==> config.mk <==
export PLATFORM = ihp-sg13g2
export DESIGN_NAME = uart_rx_fifo
export DESIGN_NICKNAME = d
export VERILOG_FILES = /design/src/rtl/uart_rx_fifo.sv
export SDC_FILE = /design/constraint.sdc
export NUM_CORES = 1
export LEC_CHECK = 0
export BUFFER_PORTS_ARGS = -buffer_cell sg13g2_buf_2
export CAP_MARGIN = 20
export CELL_PAD_IN_SITES_DETAIL_PLACEMENT = 1
export CELL_PAD_IN_SITES_GLOBAL_PLACEMENT = 1
export CORE_MARGIN = 24
export CORE_UTILIZATION = 46
export DETAILED_ROUTE_END_ITERATION = 16
export PLACE_DENSITY_LB_ADDON = 0.1
export SLEW_MARGIN = 40
export SYNTH_ARGS = -nofsm -noshare
export SYNTH_HDL_FRONTEND = slang
export SYNTH_SLANG_ARGS = --single-unit
==> constraint.sdc <==
create_clock -name clk -period 1.3 [get_ports clk]
set_input_delay 0.13 -clock clk [delete_from_list [all_inputs] [get_ports clk]]
set_output_delay 0.13 -clock clk [all_outputs]
set_load 0.02 [all_outputs]
==> src/rtl/uart_rx_fifo.sv <==
// 8N1 UART receiver (LSB first, idle high) feeding a small show-ahead FIFO.
// The serial input is synchronised, the start edge is detected, and each bit
// is sampled mid-bit. The FIFO head is always visible on rx_data_o.
module uart_rx_fifo #(
  parameter int CLKS_PER_BIT = 87,
  parameter int FIFO_DEPTH   = 4
) (
  input  logic       clk,
  input  logic       rst_n,
  input  logic       uart_rx_i,
  output logic [7:0] rx_data_o,
  output logic       rx_valid_o,
  input  logic       rx_ready_i,
  output logic       frame_err_o,
  output logic       overrun_o,
  output logic       busy_o
);

  localparam int CW = $clog2(CLKS_PER_BIT);
  localparam int AW = $clog2(FIFO_DEPTH);
  localparam logic [CW-1:0] CNT_MAX  = CW'(CLKS_PER_BIT - 1);
  localparam logic [CW-1:0] CNT_HALF = CW'(CLKS_PER_BIT / 2 - 1);
  localparam logic [AW:0]   CNT_FULL = (AW+1)'(FIFO_DEPTH);

  localparam logic [2:0] IDLE  = 3'd0;
  localparam logic [2:0] START = 3'd1;
  localparam logic [2:0] DATA  = 3'd2;
  localparam logic [2:0] STOP  = 3'd3;
  localparam logic [2:0] BRK   = 3'd4;

  logic          sync1_q, rx_s_q, prev_q;
  logic [2:0]    state_q, state_d;
  logic [CW-1:0] cnt_q, cnt_d;
  logic [2:0]    idx_q, idx_d;
  logic [7:0]    shift_q, shift_d;
  logic          push, ferr_d, ferr_q, ovr_d, ovr_q;
  logic          fall;

  logic [7:0]    mem_q [FIFO_DEPTH];
  logic [AW-1:0] wr_q, rd_q;
  logic [AW:0]   count_q, count_d;
  logic          pop, full, do_wr;

  // Two-flop synchroniser plus previous-sample flop; all reset to idle level.
  always_ff @(posedge clk or negedge rst_n) begin
    if (!rst_n) begin
      sync1_q <= 1'b1;
      rx_s_q  <= 1'b1;
      prev_q  <= 1'b1;
    end else begin
      sync1_q <= uart_rx_i;
      rx_s_q  <= sync1_q;
      prev_q  <= rx_s_q;
    end
  end

  assign fall = prev_q & ~rx_s_q;

  // Frame FSM: start qualification, mid-bit data sampling, stop check.
  always_comb begin
    state_d = state_q;
    cnt_d   = cnt_q;
    idx_d   = idx_q;
    shift_d = shift_q;
    push    = 1'b0;
    ferr_d  = 1'b0;
    case (state_q)
      IDLE: if (fall) begin
        state_d = START;
        cnt_d   = '0;
      end
      START: if (cnt_q == CNT_HALF) begin
        if (!rx_s_q) begin
          state_d = DATA;
          cnt_d   = '0;
          idx_d   = '0;
        end else begin
          state_d = IDLE;   // glitch shorter than half a bit
        end
      end else begin
        cnt_d = cnt_q + CW'(1);
      end
      DATA: if (cnt_q == CNT_MAX) begin
        cnt_d          = '0;
        shift_d[idx_q] = rx_s_q;
        idx_d          = idx_q + 3'd1;
        if (idx_q == 3'd7) state_d = STOP;
      end else begin
        cnt_d = cnt_q + CW'(1);
      end
      STOP: if (cnt_q == CNT_MAX) begin
        if (rx_s_q) begin
          push    = 1'b1;
          state_d = IDLE;
        end else begin
          ferr_d  = 1'b1;
          state_d = BRK;
        end
      end else begin
        cnt_d = cnt_q + CW'(1);
      end
      BRK: if (rx_s_q) state_d = IDLE;   // one error per held-low line
      default: state_d = IDLE;
    endcase
  end

  // FSM, counters and registered error pulses.
  always_ff @(posedge clk or negedge rst_n) begin
    if (!rst_n) begin
      state_q <= IDLE;
      cnt_q   <= '0;
      idx_q   <= '0;
      shift_q <= '0;
      ferr_q  <= 1'b0;
      ovr_q   <= 1'b0;
    end else begin
      state_q <= state_d;
      cnt_q   <= cnt_d;
      idx_q   <= idx_d;
      shift_q <= shift_d;
      ferr_q  <= ferr_d;
      ovr_q   <= ovr_d;
    end
  end

  // A full FIFO still accepts a push when the head leaves in the same cycle.
  assign pop   = rx_valid_o & rx_ready_i;
  assign full  = (count_q == CNT_FULL);
  assign do_wr = push & (~full | pop);
  assign ovr_d = push & full & ~pop;

  // Occupancy next state.
  always_comb begin
    count_d = count_q;
    case ({do_wr, pop})
      2'b10:   count_d = count_q + (AW+1)'(1);
      2'b01:   count_d = count_q - (AW+1)'(1);
      default: count_d = count_q;
    endcase
  end

  // FIFO storage and pointers; storage is cleared so the head reads 0 after reset.
  always_ff @(posedge clk or negedge rst_n) begin
    if (!rst_n) begin
      for (int i = 0; i < FIFO_DEPTH; i++) mem_q[i] <= '0;
      wr_q    <= '0;
      rd_q    <= '0;
      count_q <= '0;
    end else begin
      if (do_wr) begin
        mem_q[wr_q] <= shift_q;
        wr_q        <= wr_q + AW'(1);
      end
      if (pop) rd_q <= rd_q + AW'(1);
      count_q <= count_d;
    end
  end

  assign rx_data_o   = mem_q[rd_q];
  assign rx_valid_o  = (count_q != '0);
  assign frame_err_o = ferr_q;
  assign overrun_o   = ovr_q;
  assign busy_o      = (state_q != IDLE);

endmodule

==> out/summary.txt, run 1 <==
==========================================================================================
Status                                                                        finished with violations
Violations in the final reports                                               max-fanout violations
Synthesized area per cell                                                         21.6 µm²
Main synth FF type                                                                dfrbpq_1
Number of cell rows                                                                     28
Cell with the biggest individual delay on the critical path                       dfrbpq_1
Initial core utilization                                                             0.485
Largest family of logic cells by synthesized area                             multiplexers
Number of antenna violations at the first check in global routing                        0
Number of slew-limit violations in the final report                                      0
Syn_nets                                                                               267
Area contributors post-synth                                                  dfrbpq_1 (56%), mux2_1 (13%), mux4_1 (5.4%)
Data arrival time of the critical path                                             1430 ps
Total length of routed Metal3 wires                                                4280 µm
Final worst clock skew                                                             3.11 ps
Overall die area                                                                 25400 µm²
Post-synthesis sequential area ratio                                                 0.559
Vias post-DR                                                                          2162
Number of well taps                                                                      0
Count of unique library cells instantiated by Yosys                                     33
Summed instance area of the synthesized netlist                                   5690 µm²
Ordered list of cells on the worst path                                       nand2b_1 -> nor2_2 -> and2_1 -> nand4_1 -> buf_4 -> mux2_1
Classification of the worst setup path                                        register to register
Peak clock frequency supported by timing                                         0.821 GHz
CP max stage delay                                                                  230 ps
Area inside the core boundary                                                    11700 µm²
Post-DP HPWL                                                                       7020 µm
Final Hold Viols                                                                         0
Clock tree from TritonCTS                                                             done
Finished Layout Cells                                                                  350
Slew headroom                                                                        0.906
Total number of clock tree sinks                                                        65
Worst hold slack after final layout                                                41.0 ps
First-pass GRT wire length                                                        15600 µm
Simple-gate area share of the yosys netlist                                          0.161
Share of final-layout standard cells stronger than drive strength 1                  0.163
Capture point of the worst reg-to-reg path                                        mem_q[6]
Number of setup violations in the final report                                           0
PwrDens                                                                         744 nW/µm²
Ratio of final minimum period to clock period                                        0.937
Metal4 wire len                                                                      85 µm
Transition at the pin with the smallest max-transition slack                        235 ps
Critical path capture point type                                                  register
Count of yosys warnings during synthesis                                                 1
Clock tree buffer depth                                                                  2
Register-to-Register Setup Slack                                                     80 ps
Pins over their fanout limit                                                             1
Placed Cells incl. Taps                                                                310
Largest net degree at the start of global routing                                       17
Via density                                                                           6.18
Net total in the final layout                                                          341
H-tree Lvls                                                                              4
Leak Pwr                                                                            325 nW
MaxCap Viol Count                                                                        0
Routed wirelength normalized by instance count                                     27.1 µm
Post-synth top area share                                                            0.559
Origin of the worst setup path                                                  state_q[0]
Topmost layer with routed signal wires                                              Metal4
Register bit total from synthesis                                                       65
RD Place Congestion                                                                  0.479
Hold WC Path Type                                                             input port to register
Post-synthesis to final-layout area growth                                           17.9%
First-iteration detailed-routing DRC count                                             133
Die width                                                                           159 µm
TritonCTS buffer count                                                                  17
# port buffers                                                                          15
Clock edge transition at the registers on the reported setup and hold paths          30 ps
Length in cells of the worst reg-to-reg path                                             6
Crit path required time                                                            1510 ps
Overall routing resource usage                                                      0.0535
Remaining global-route overflow                                                          0
Area fraction in compound gates after synthesis                                     0.0519
Post-detailed-route DRC marker count                                                     0
Post-Route WL                                                                      9500 µm
Critical path fanouts, max                                                               8
Setup crit start kind                                                             register
Worst R2R Start                                                                 state_q[0]
Gate Count Post-Synth                                                                  263
Period minus WS final                                                              1220 ps
Capturing instance or port of the critical path                                   mem_q[6]
Chip Height                                                                         159 µm
Area share of xor/xnor cells in the synthesized design                              0.0255
Number of global-route vias before repair                                             2424
Antenna Nets Post-Route                                                                  0
Dominant cell type by area after synthesis                                        dfrbpq_1
Total routed wire length on the Metal2 layer                                       5130 µm
I/O pin cnt                                                                             16
Root cell of the clock tree                                                          buf_4
Worst IR Drop VDD                                                                  6.73 mV
Skew-Pair Late Insertion Delay                                                      330 ps
Multiplexer share of the synthesized area                                            0.184
Setup repair after global routing missed its margin                                   true
Count of antenna diodes in the layout                                                    0
Count of TritonRoute iterations in the first routing pass                                4
==========================================================================================
-- layout by cell type (no fill, tap or decap) --
master | netlist | routed
a21o_1 | 3 | 3
a21oi_1 | 12 | 12
a221oi_1 | 3 | 3
a22oi_1 | 3 | 3
and2_1 | 6 | 6
and3_1 | 1 | 1
and4_2 | 1 | 1
buf_1 | 5 | 37
buf_2 | 2 | 16
buf_4 | 0 | 6
buf_8 | 0 | 19
dfrbpq_1 | 65 | 62
dfrbpq_2 | 0 | 3
dlygate4sd3_1 | 0 | 1
inv_1 | 9 | 23
inv_2 | 0 | 1
mux2_1 | 41 | 41
mux4_1 | 8 | 8
nand2_1 | 11 | 11
nand2b_1 | 8 | 7
nand2b_2 | 1 | 2
nand3_1 | 9 | 9
nand3b_1 | 2 | 2
nand4_1 | 7 | 7
nor2_1 | 18 | 18
nor2_2 | 2 | 2
nor2b_1 | 10 | 10
nor3_1 | 4 | 4
nor3_2 | 2 | 2
nor4_1 | 2 | 1
nor4_2 | 3 | 4
o21ai_1 | 8 | 8
or2_1 | 3 | 3
or3_1 | 2 | 2
or3_2 | 1 | 1
or4_1 | 1 | 1
xnor2_1 | 6 | 6
xor2_1 | 4 | 4
-- worst max-delay path, delay by kind of cell (launching register included) --
| kind | cells | cell delay, ps |
|---|---|---|
| simple gates | 4 | 580 |
| flops | 1 | 230 |
| mux | 1 | 150 |
| buf+inv | 1 | 150 |
-- state kept, by name, summed over array words and instances, names as in the netlist --
register	cells
frame_err_o	1
rd_q	2
idx_q	3
cnt_q	7
wr_q	2
mem_q	32
prev_q	1
count_q	3
rx_s_q	1
sync1_q	1
state_q	3
overrun_o	1
shift_q	8
-- cells in the mapped netlist, types with 2 or more instances --
cell      count
nand3b_1      2
nand4_1       7
nor4_2        3
nand2b_1      8
inv_1         9
nor4_1        2
nor3_1        4
nor2b_1      10
buf_2         2
dfrbpq_1     65
xnor2_1       6
a221oi_1      3
o21ai_1       8
or3_1         2
buf_1         5
mux4_1        8
and2_1        6
xor2_1        4
nand2_1      11
nand3_1       9
a21oi_1      12
or2_1         3
nor3_2        2
mux2_1       41
a22oi_1       3
a21o_1        3
nor2_2        2
nor2_1       18
-- per-stage QoR --
step,setup slack (ps),util,power (mW),cell area [µm²],setup TNS (ps)
3_5_place_dp,8.06,0.521,3.45,6110,0
2_1_floorplan,22.0,-,3.29,5690,0
5_1_grt,-13.8,0.572,5.18,6710,-108
3_3_place_gp,35.4,0.521,3.44,6110,0
4_1_cts,5.24,0.564,5.00,6610,0
6_report,82.2,0.572,4.99,6710,0
-- where the power goes --
part / internal (mW) / switching [mW] / total (mW)
logic: 0.278 / 0.277 / 0.555
clock network: 0.960 / 0.577 / 1.54
registers: 2.85 / 0.0480 / 2.90
-- cell families after synthesis --
family | after synthesis
AOI/OAI and AO/OA | 29
xor gates and xnor gates | 10
buffers and inverters | 16
DFF | 65
muxes | 49
and+or+nand+nor | 94
-- how the worst min path moves through the flow --
stage / start / end / slack, ps / cells past startpoint
2_1_floorplan: uart_rx_i / sync1_q / 180 / 1
3_3_place_gp: sync1_q / rx_s_q / 190 / 0
3_5_place_dp: sync1_q / rx_s_q / 190 / 0
4_1_cts: rx_ready_i / rd_q[0] / 20 / 3
5_1_grt: rst_n / cnt_q[1] / 30 / 1
6_report: rx_ready_i / rd_q[0] / 40 / 3
-- cell type report --
class | instances | area (µm²)
fillers | 722 | 5030
clock buffers | 17 | 392
repair buffers | 62 | 573
clock inverters | 15 | 81.6
flip-flops and latches | 65 | 3190
inverters | 9 | 50.8
multi-input cells | 182 | 2420
-- per-layer routing --
metal,global-route usage,vias to the layer above
Metal1,-,1168
Metal2,0.132,981
Metal3,0.0871,13
Metal4,0,0
Metal5,0,-
-- what timing repair did --
| item | CTS | global route |
|---|---|---|
| endpoints found under the hold margin | 1 | 0 |
| hold buffers | 1 | 0 |
| gates resized for setup | 1 | 9 |
| setup buffers | 1 | 6 |
| pin swaps | 1 | 8 |
| endpoints found under the setup margin | 9 | 47 |
| gates cloned | 0 | 0 |
No activity file was read; power rests on OpenSTA's default activity.
==> inputs of run 2 (changes only) <==
==> constraint.sdc (replaced) <==
create_clock -name clk -period 1.1 [get_ports clk]
set_input_delay 0.11 -clock clk [delete_from_list [all_inputs] [get_ports clk]]
set_output_delay 0.11 -clock clk [all_outputs]
set_load 0.02 [all_outputs]
==> run 2 against run 1 <==
The flow finishes with violations (max-fanout violations, negative setup slack). Clock power increased by 20%. Clock skew shrank 0.95 ps. Cell count up 15%. Count of clock-buffer cells in the layout unchanged. Sequential power rose by 18%. Combinational power grew 52%. Sequential share of layout area decreased by 3.8 points. Routed wire length is 12% higher. Hold slack got worse by 4.2 ps.
==> out/summary.txt, run 2 (same netlist as run 1, synthesis figures left out) <==
==========================================================================================
Count of antenna diodes in the layout                                                    0   unchanged
Number of global-route vias before repair                                             2593   +7.0%
Switching power summed over all nets                                               1.15 mW   +28%
Root cell of the clock tree                                                          buf_4
Slew headroom                                                                        0.911   +0.00419
Status                                                                        finished with violations
Largest reg by FF count                                                              mem_q
Chip Height                                                                         159 µm   unchanged
First-pass GRT wire length                                                        17100 µm   +9.4%
Die width                                                                           159 µm   unchanged
Worst IR Drop VDD                                                                  5.44 mV   -19%
Antenna Nets Post-Route                                                                  0   unchanged
Data arrival time of the critical path                                             1410 ps   -20 ps
Pins over their fanout limit                                                             1   unchanged
Routed wirelength normalized by instance count                                     26.5 µm   -2.2%
Total number of clock tree sinks                                                        65   unchanged
Post-detailed-route DRC marker count                                                     0   unchanged
Area inside the core boundary                                                    11700 µm²   unchanged
Number of well taps                                                                      0   unchanged
Overall routing resource usage                                                      0.0593   +0.00580
Count of TritonRoute iterations in the first routing pass                                4   unchanged
Largest registers                                                             mem_q (32), shift_q (8), cnt_q (7)
Critical path fanouts, max                                                               4   -4
Critical path capture point type                                                  register
Worst setup margin                                                                 -109 ps   -191 ps
CP delay by family, top                                                       simple AND/OR/NAND/NOR gates
Part of the total power dissipated in combinational logic                            0.138   +0.027
Post-Route WL                                                                     10600 µm   +12%
Transition at the pin with the smallest max-transition slack                        224 ps   -10.5 ps
Post-synthesis to final-layout area growth                                           28.5%
Peak clock frequency supported by timing                                         0.827 GHz   +0.72%
Via density                                                                           5.92   -4.2%
Length in cells of the worst reg-to-reg path                                             7   +1
Final Hold Viols                                                                         0   unchanged
Total routed wire length on the Metal2 layer                                       6010 µm   +17%
Clock power share                                                                    0.303   -0.005
First-iteration detailed-routing DRC count                                             127   -4.5%
CP max stage delay                                                                  180 ps   -50 ps
Leak Pwr                                                                            290 nW   -11%
# port buffers                                                                          15   unchanged
Largest net degree at the start of global routing                                       17   unchanged
Number of gates on the worst path with buffers counted                                   7   +1
RD Place Congestion                                                                  0.481   +0.59%
Overall die area                                                                 25400 µm²   unchanged
Post-DP HPWL                                                                       7620 µm   +8.6%
Net total in the final layout                                                          392   +15%
Violations in the final reports                                               max-fanout violations, negative setup slack
Skew-Pair Late Insertion Delay                                                      340 ps   about the same
Placed Cells incl. Taps                                                                347   +12%
Hold WC Path Type                                                             input port to async pin
Number of slew-limit violations in the final report                                      0   unchanged
Period minus WS final                                                              1210 ps   -8.74 ps
Cell with the biggest individual delay on the critical path                       dfrbpq_2
Finished Layout Cells                                                                  401   +15%
Number of cell rows                                                                     28   unchanged
Max FFs per register                                                                    32   unchanged
Crit path buf inv count                                                                  2   +1
Remaining global-route overflow                                                          0   unchanged
Initial core utilization                                                             0.485   unchanged
Internal power                                                                     4.97 mW   +22%
Classification of the worst setup path                                        register to register
Clock tree buffer depth                                                                  2   unchanged
Sequential fraction of design power                                                  0.560   -0.021
Setup repair after global routing missed its margin                                   true
Vias post-DR                                                                          2373   +9.8%
H-tree Lvls                                                                              4   unchanged
Leading cell type in the layout, fill and taps excluded                              buf_1
Setup crit start kind                                                             register
Share of the core filled with cells in the final layout                              0.623   +0.0515
Number of antenna violations at the first check in global routing                        0   unchanged
Post-detailed-placement cell area                                                 6450 µm²   +5.5%
Crit path required time                                                            1300 ps   -210 ps
Total length of routed Metal3 wires                                                4540 µm   +6.1%
TNS Setup                                                                         -3840 ps   -3840 ps
PwrDens                                                                         837 nW/µm²   +13%
Number of setup violations in the final report                                          53   +53
Share of final-layout standard cells stronger than drive strength 1                  0.264   +0.101
Clock tree from TritonCTS                                                             done
TritonCTS buffer count                                                                  17   unchanged
Metal4 wire len                                                                      95 µm   +12%
Sw frac                                                                              0.189   +0.00776
Worst hold slack after final layout                                                36.8 ps   -4.19 ps
I/O pin cnt                                                                             16   unchanged
Ratio of final minimum period to clock period                                         1.10   +0.162
MaxCap Viol Count                                                                        0   unchanged
Final worst clock skew                                                             2.16 ps   -0.946 ps
Commonest cells after routing, fill and taps aside                            buf_1 (64), dfrbpq_1 (57), mux2_1 (41), buf_2 (36), inv_1 (24)
Ordered list of cells on the worst path                                       nand2b_2 -> buf_1 -> nor4_2 -> buf_2 -> a22oi_1 -> or2_1 -> o21ai_1
Clock edge transition at the registers on the reported setup and hold paths          30 ps   about the same
Design Area, Final                                                                7310 µm²   +9.0%
==========================================================================================
## run 2: cell count changes in the layout (fill, tap and decap cells not counted), moves of 6 or more
cell	previous run	this run
buf_1	37	64
buf_2	16	36
nor2_1	18	12
nor2_2	2	8
## run 2: power by group through the flow
stage / registers [mW] / logic, mW / clock network [mW]
6_report: 3.43 / 0.842 / 1.85
5_1_grt: 3.44 / 0.926 / 2.01
4_1_cts: 3.43 / 0.792 / 1.88
3_5_place_dp: 3.45 / 0.718 / 0
3_3_place_gp: 3.45 / 0.690 / 0
2_1_floorplan: 3.48 / 0.417 / 0
## run 2: routing by layer
| layer | track usage | part of all wire | vias up |
|---|---|---|---|
| Metal4 | 0 | 0.0089 | 0 |
| Metal3 | 0.0899 | 0.43 | 21 |
| Metal1 | - | - | 1276 |
| Metal2 | 0.154 | 0.56 | 1076 |
| Metal5 | 0 | 0 | - |
## run 2: final cells by class
cell class	count	area, µm²
clock inverter	15	81.6
clock buffer	17	392
fill	690	4420
sequential	65	3200
inverter	9	49.0
multi-input combinational	182	2510
timing repair buffer	113	1080
## run 2: worst reg2reg max path: cells and delay by family (launching register included)
kind,cells,stage delay (ps)
AO/OA/AOI/OAI,2,240
buffers and inverters,2,230
flip-flops,1,180
AND/OR/NAND/NOR,3,430
## run 2: what timing repair did
action,CTS,global route
setup endpoints to repair,63,67
setup buffers,9,13
gates resized for setup,25,23
cloned,0,0
pin swaps,18,13
hold buffers,1,0
endpoints found under the hold margin,1,0
## run 2: stage by stage
stage	setup WS, ps	total power [mW]
finish	-109	6.12
floorplan	-157	3.89
global route	-192	6.37
detailed placement	-118	4.17
CTS	-102	6.10
global placement	-84.6	4.14
## run 2: worst paths after layout
check,startpoint,end,slack [ps]
max,cnt_q[0],idx_q[2],-110
min,rst_n,cnt_q[0],40
max reg2reg,cnt_q[0],idx_q[2],-110
min reg2reg,sync1_q,rx_s_q,200
max in group asynchronous,rst_n,shift_q[7],690
min in group clk,rx_ready_i,overrun_o,120
==> inputs of run 3 (changes only) <==
--- a/config.mk
+++ b/config.mk
@@ -10,7 +10,7 @@
 export CELL_PAD_IN_SITES_DETAIL_PLACEMENT = 1
 export CELL_PAD_IN_SITES_GLOBAL_PLACEMENT = 1
 export CORE_MARGIN = 24
-export CORE_UTILIZATION = 46
+export CORE_UTILIZATION = 30
 export DETAILED_ROUTE_END_ITERATION = 16
 export PLACE_DENSITY_LB_ADDON = 0.1
 export SLEW_MARGIN = 40
==> run 3 against run 2 <==
The flow still finishes with violations (max-fanout violations, negative setup slack). Via count decreased by 3.6%. First-iteration DRC count down 48%. Sequential share of layout area increased by 0.39 points. Core utilization is 22 points lower. Clock power about the same. Hold slack better by 16 ps. Sequential power about the same. Largest cell class unchanged.
==> out/summary.txt, run 3 (same netlist as run 1, synthesis figures left out) <==
==========================================================================================
I/O pin cnt                                                                             16   unchanged
Violations in the final reports                                               max-fanout violations, negative setup slack
Period minus WS final                                                              1230 ps   +26.0 ps
Post-detailed-placement cell area                                                 6430 µm²   -0.25%
TritonCTS buffer count                                                                  17   unchanged
Clock tree from TritonCTS                                                             done
Routed wirelength normalized by instance count                                     26.6 µm   +0.10%
Number of global-route vias before repair                                             2646   +2.0%
Total number of clock tree sinks                                                        65   unchanged
Overall die area                                                                 34500 µm²   +36%
Post-Route WL                                                                     10500 µm   -1.6%
Net total in the final layout                                                          385   -1.8%
H-tree Lvls                                                                              4   unchanged
Number of antenna violations at the first check in global routing                        0   unchanged
Final worst clock skew                                                             4.11 ps   +1.95 ps
Commonest cells after routing, fill and taps aside                            dfrbpq_1 (58), buf_1 (58), mux2_1 (41), buf_2 (34), buf_8 (25)
Ratio of final minimum period to clock period                                         1.12   +0.0236
Leak Pwr                                                                            694 nW   +140%
Number of setup violations in the final report                                          50   -5.7%
RD Place Congestion                                                                  0.443   -8.0%
Critical path fanouts, max                                                               3   -1
Post-detailed-route DRC marker count                                                     0   unchanged
Peak clock frequency supported by timing                                         0.810 GHz   -2.1%
Slew headroom                                                                        0.910   about the same
Share of final-layout standard cells stronger than drive strength 1                  0.244   -0.0207
Die width                                                                           186 µm   +17%
Via density                                                                           5.81   -1.9%
Antenna Nets Post-Route                                                                  0   unchanged
Count of antenna diodes in the layout                                                    0   unchanged
Number of cell rows                                                                     35   +25%
Root cell of the clock tree                                                          buf_4
First-pass GRT wire length                                                        17000 µm   -0.63%
Chip Height                                                                         186 µm   +17%
Post-synthesis to final-layout area growth                                           27.3%
Skew-Pair Late Insertion Delay                                                      330 ps   about the same
Pins over their fanout limit                                                             1   unchanged
Post-layout power                                                                  6.09 mW   -0.55%
Number of well taps                                                                      0   unchanged
Transition at the pin with the smallest max-transition slack                        226 ps   +1.73 ps
Worst setup margin                                                                 -135 ps   -26.0 ps
Data arrival time of the critical path                                             1440 ps   +30 ps
Crit path required time                                                            1310 ps   about the same
Worst IR Drop VDD                                                                  11.8 mV   +120%
Remaining global-route overflow                                                          0   unchanged
Hold WC Path Type                                                             input port to async pin
Status                                                                        finished with violations
Largest net degree at the start of global routing                                       17   unchanged
Classification of the worst setup path                                        register to register
Count of TritonRoute iterations in the first routing pass                                4   unchanged
PwrDens                                                                         841 nW/µm²   +0.39%
Post-DP HPWL                                                                       7720 µm   +1.2%
# port buffers                                                                          15   unchanged
Area inside the core boundary                                                    18200 µm²   +55%
Vias post-DR                                                                          2288   -3.6%
First-iteration detailed-routing DRC count                                              66   -48%
Critical path capture point type                                                  register
Clock tree buffer depth                                                                  2   unchanged
Number of slew-limit violations in the final report                                      0   unchanged
MaxCap Viol Count                                                                        0   unchanged
Largest reg by FF count                                                              mem_q
Largest registers                                                             mem_q (32), shift_q (8), cnt_q (7)
Worst setup timing slack at the placement stage                                    -173 ps   -55.0 ps
Initial core utilization                                                             0.313   -0.172
Final Hold Viols                                                                         0   unchanged
Overall routing resource usage                                                      0.0438   -0.0155
Setup repair after global routing missed its margin                                   true
Setup crit start kind                                                             register
Clock edge transition at the registers on the reported setup and hold paths          30 ps   about the same
Design Area, Final                                                                7240 µm²   -0.94%
Max FFs per register                                                                    32   unchanged
==========================================================================================
[run 3: cell count changes in the layout (fill, tap and decap cells not counted), sizes merged]
cell and delta:
buf -7
[run 3: metal layers]
metal,vias up,global-route usage,routed length [µm]
Metal5,-,0,0
Metal4,0,0,9
Metal3,4,0.0732,4680
Metal2,1028,0.106,5780
Metal1,1256,-,-
[run 3: timing repair]
| action | CTS | global route |
|---|---|---|
| gates resized for setup | 21 | 20 |
| setup buffers | 10 | 10 |
| endpoints found under the hold margin | 1 | 0 |
| pin swaps | 11 | 10 |
| hold buffers | 1 | 0 |
| endpoints found under the setup margin | 63 | 69 |
[run 3: critical path, stage by stage (launching register included)]
cell and delay (ps):
dfrbpq_2 180, nand3b_1 150, nor4_2 210, and2_1 140, nand4_1 150, buf_2 140
mux2_1 140
[run 3: path summary, 6_finish.rpt]
path                             from          to  slack, ps  cells past startpoint
max                          cnt_q[3]   mem_q[13]       -130                      6
max in group asynchronous       rst_n   mem_q[23]        730                      3
min in group clk           rx_ready_i  count_q[1]         80                      4
min                             rst_n     sync1_q         50                      1
max reg2reg                  cnt_q[3]   mem_q[13]       -130                      6
min reg2reg                   sync1_q      rx_s_q        200                      0
[run 3: power breakdown]
part | internal (mW) | switching [mW] | total (mW)
sequential | 3.38 | 0.0457 | 3.42
combinational | 0.434 | 0.368 | 0.802
clock | 1.13 | 0.729 | 1.86
[run 3: final cells by class]
cell class                 instances  area [µm²]
fill                            1213       10900
sequential                        65        3200
multi-input combinational        182        2480
timing repair buffer             106        1050
clock buffer                      17         392
clock inverter                    15        81.6
inverter                           9        49.0
[run 3: through the flow]
| stage | TNS, ps | hold slack (ps) | utilization | instances |
|---|---|---|---|---|
| after global placement | -3730 | 188 | 0.354 | 345 |
| after detailed placement | -4710 | 189 | 0.354 | 345 |
| final | -4630 | 52.3 | 0.399 | 394 |
| after floorplan | -2460 | 161 | - | 263 |
| after CTS | -3600 | 54.2 | 0.390 | 387 |
| after global routing | -11310 | 40.5 | 0.399 | 394 |
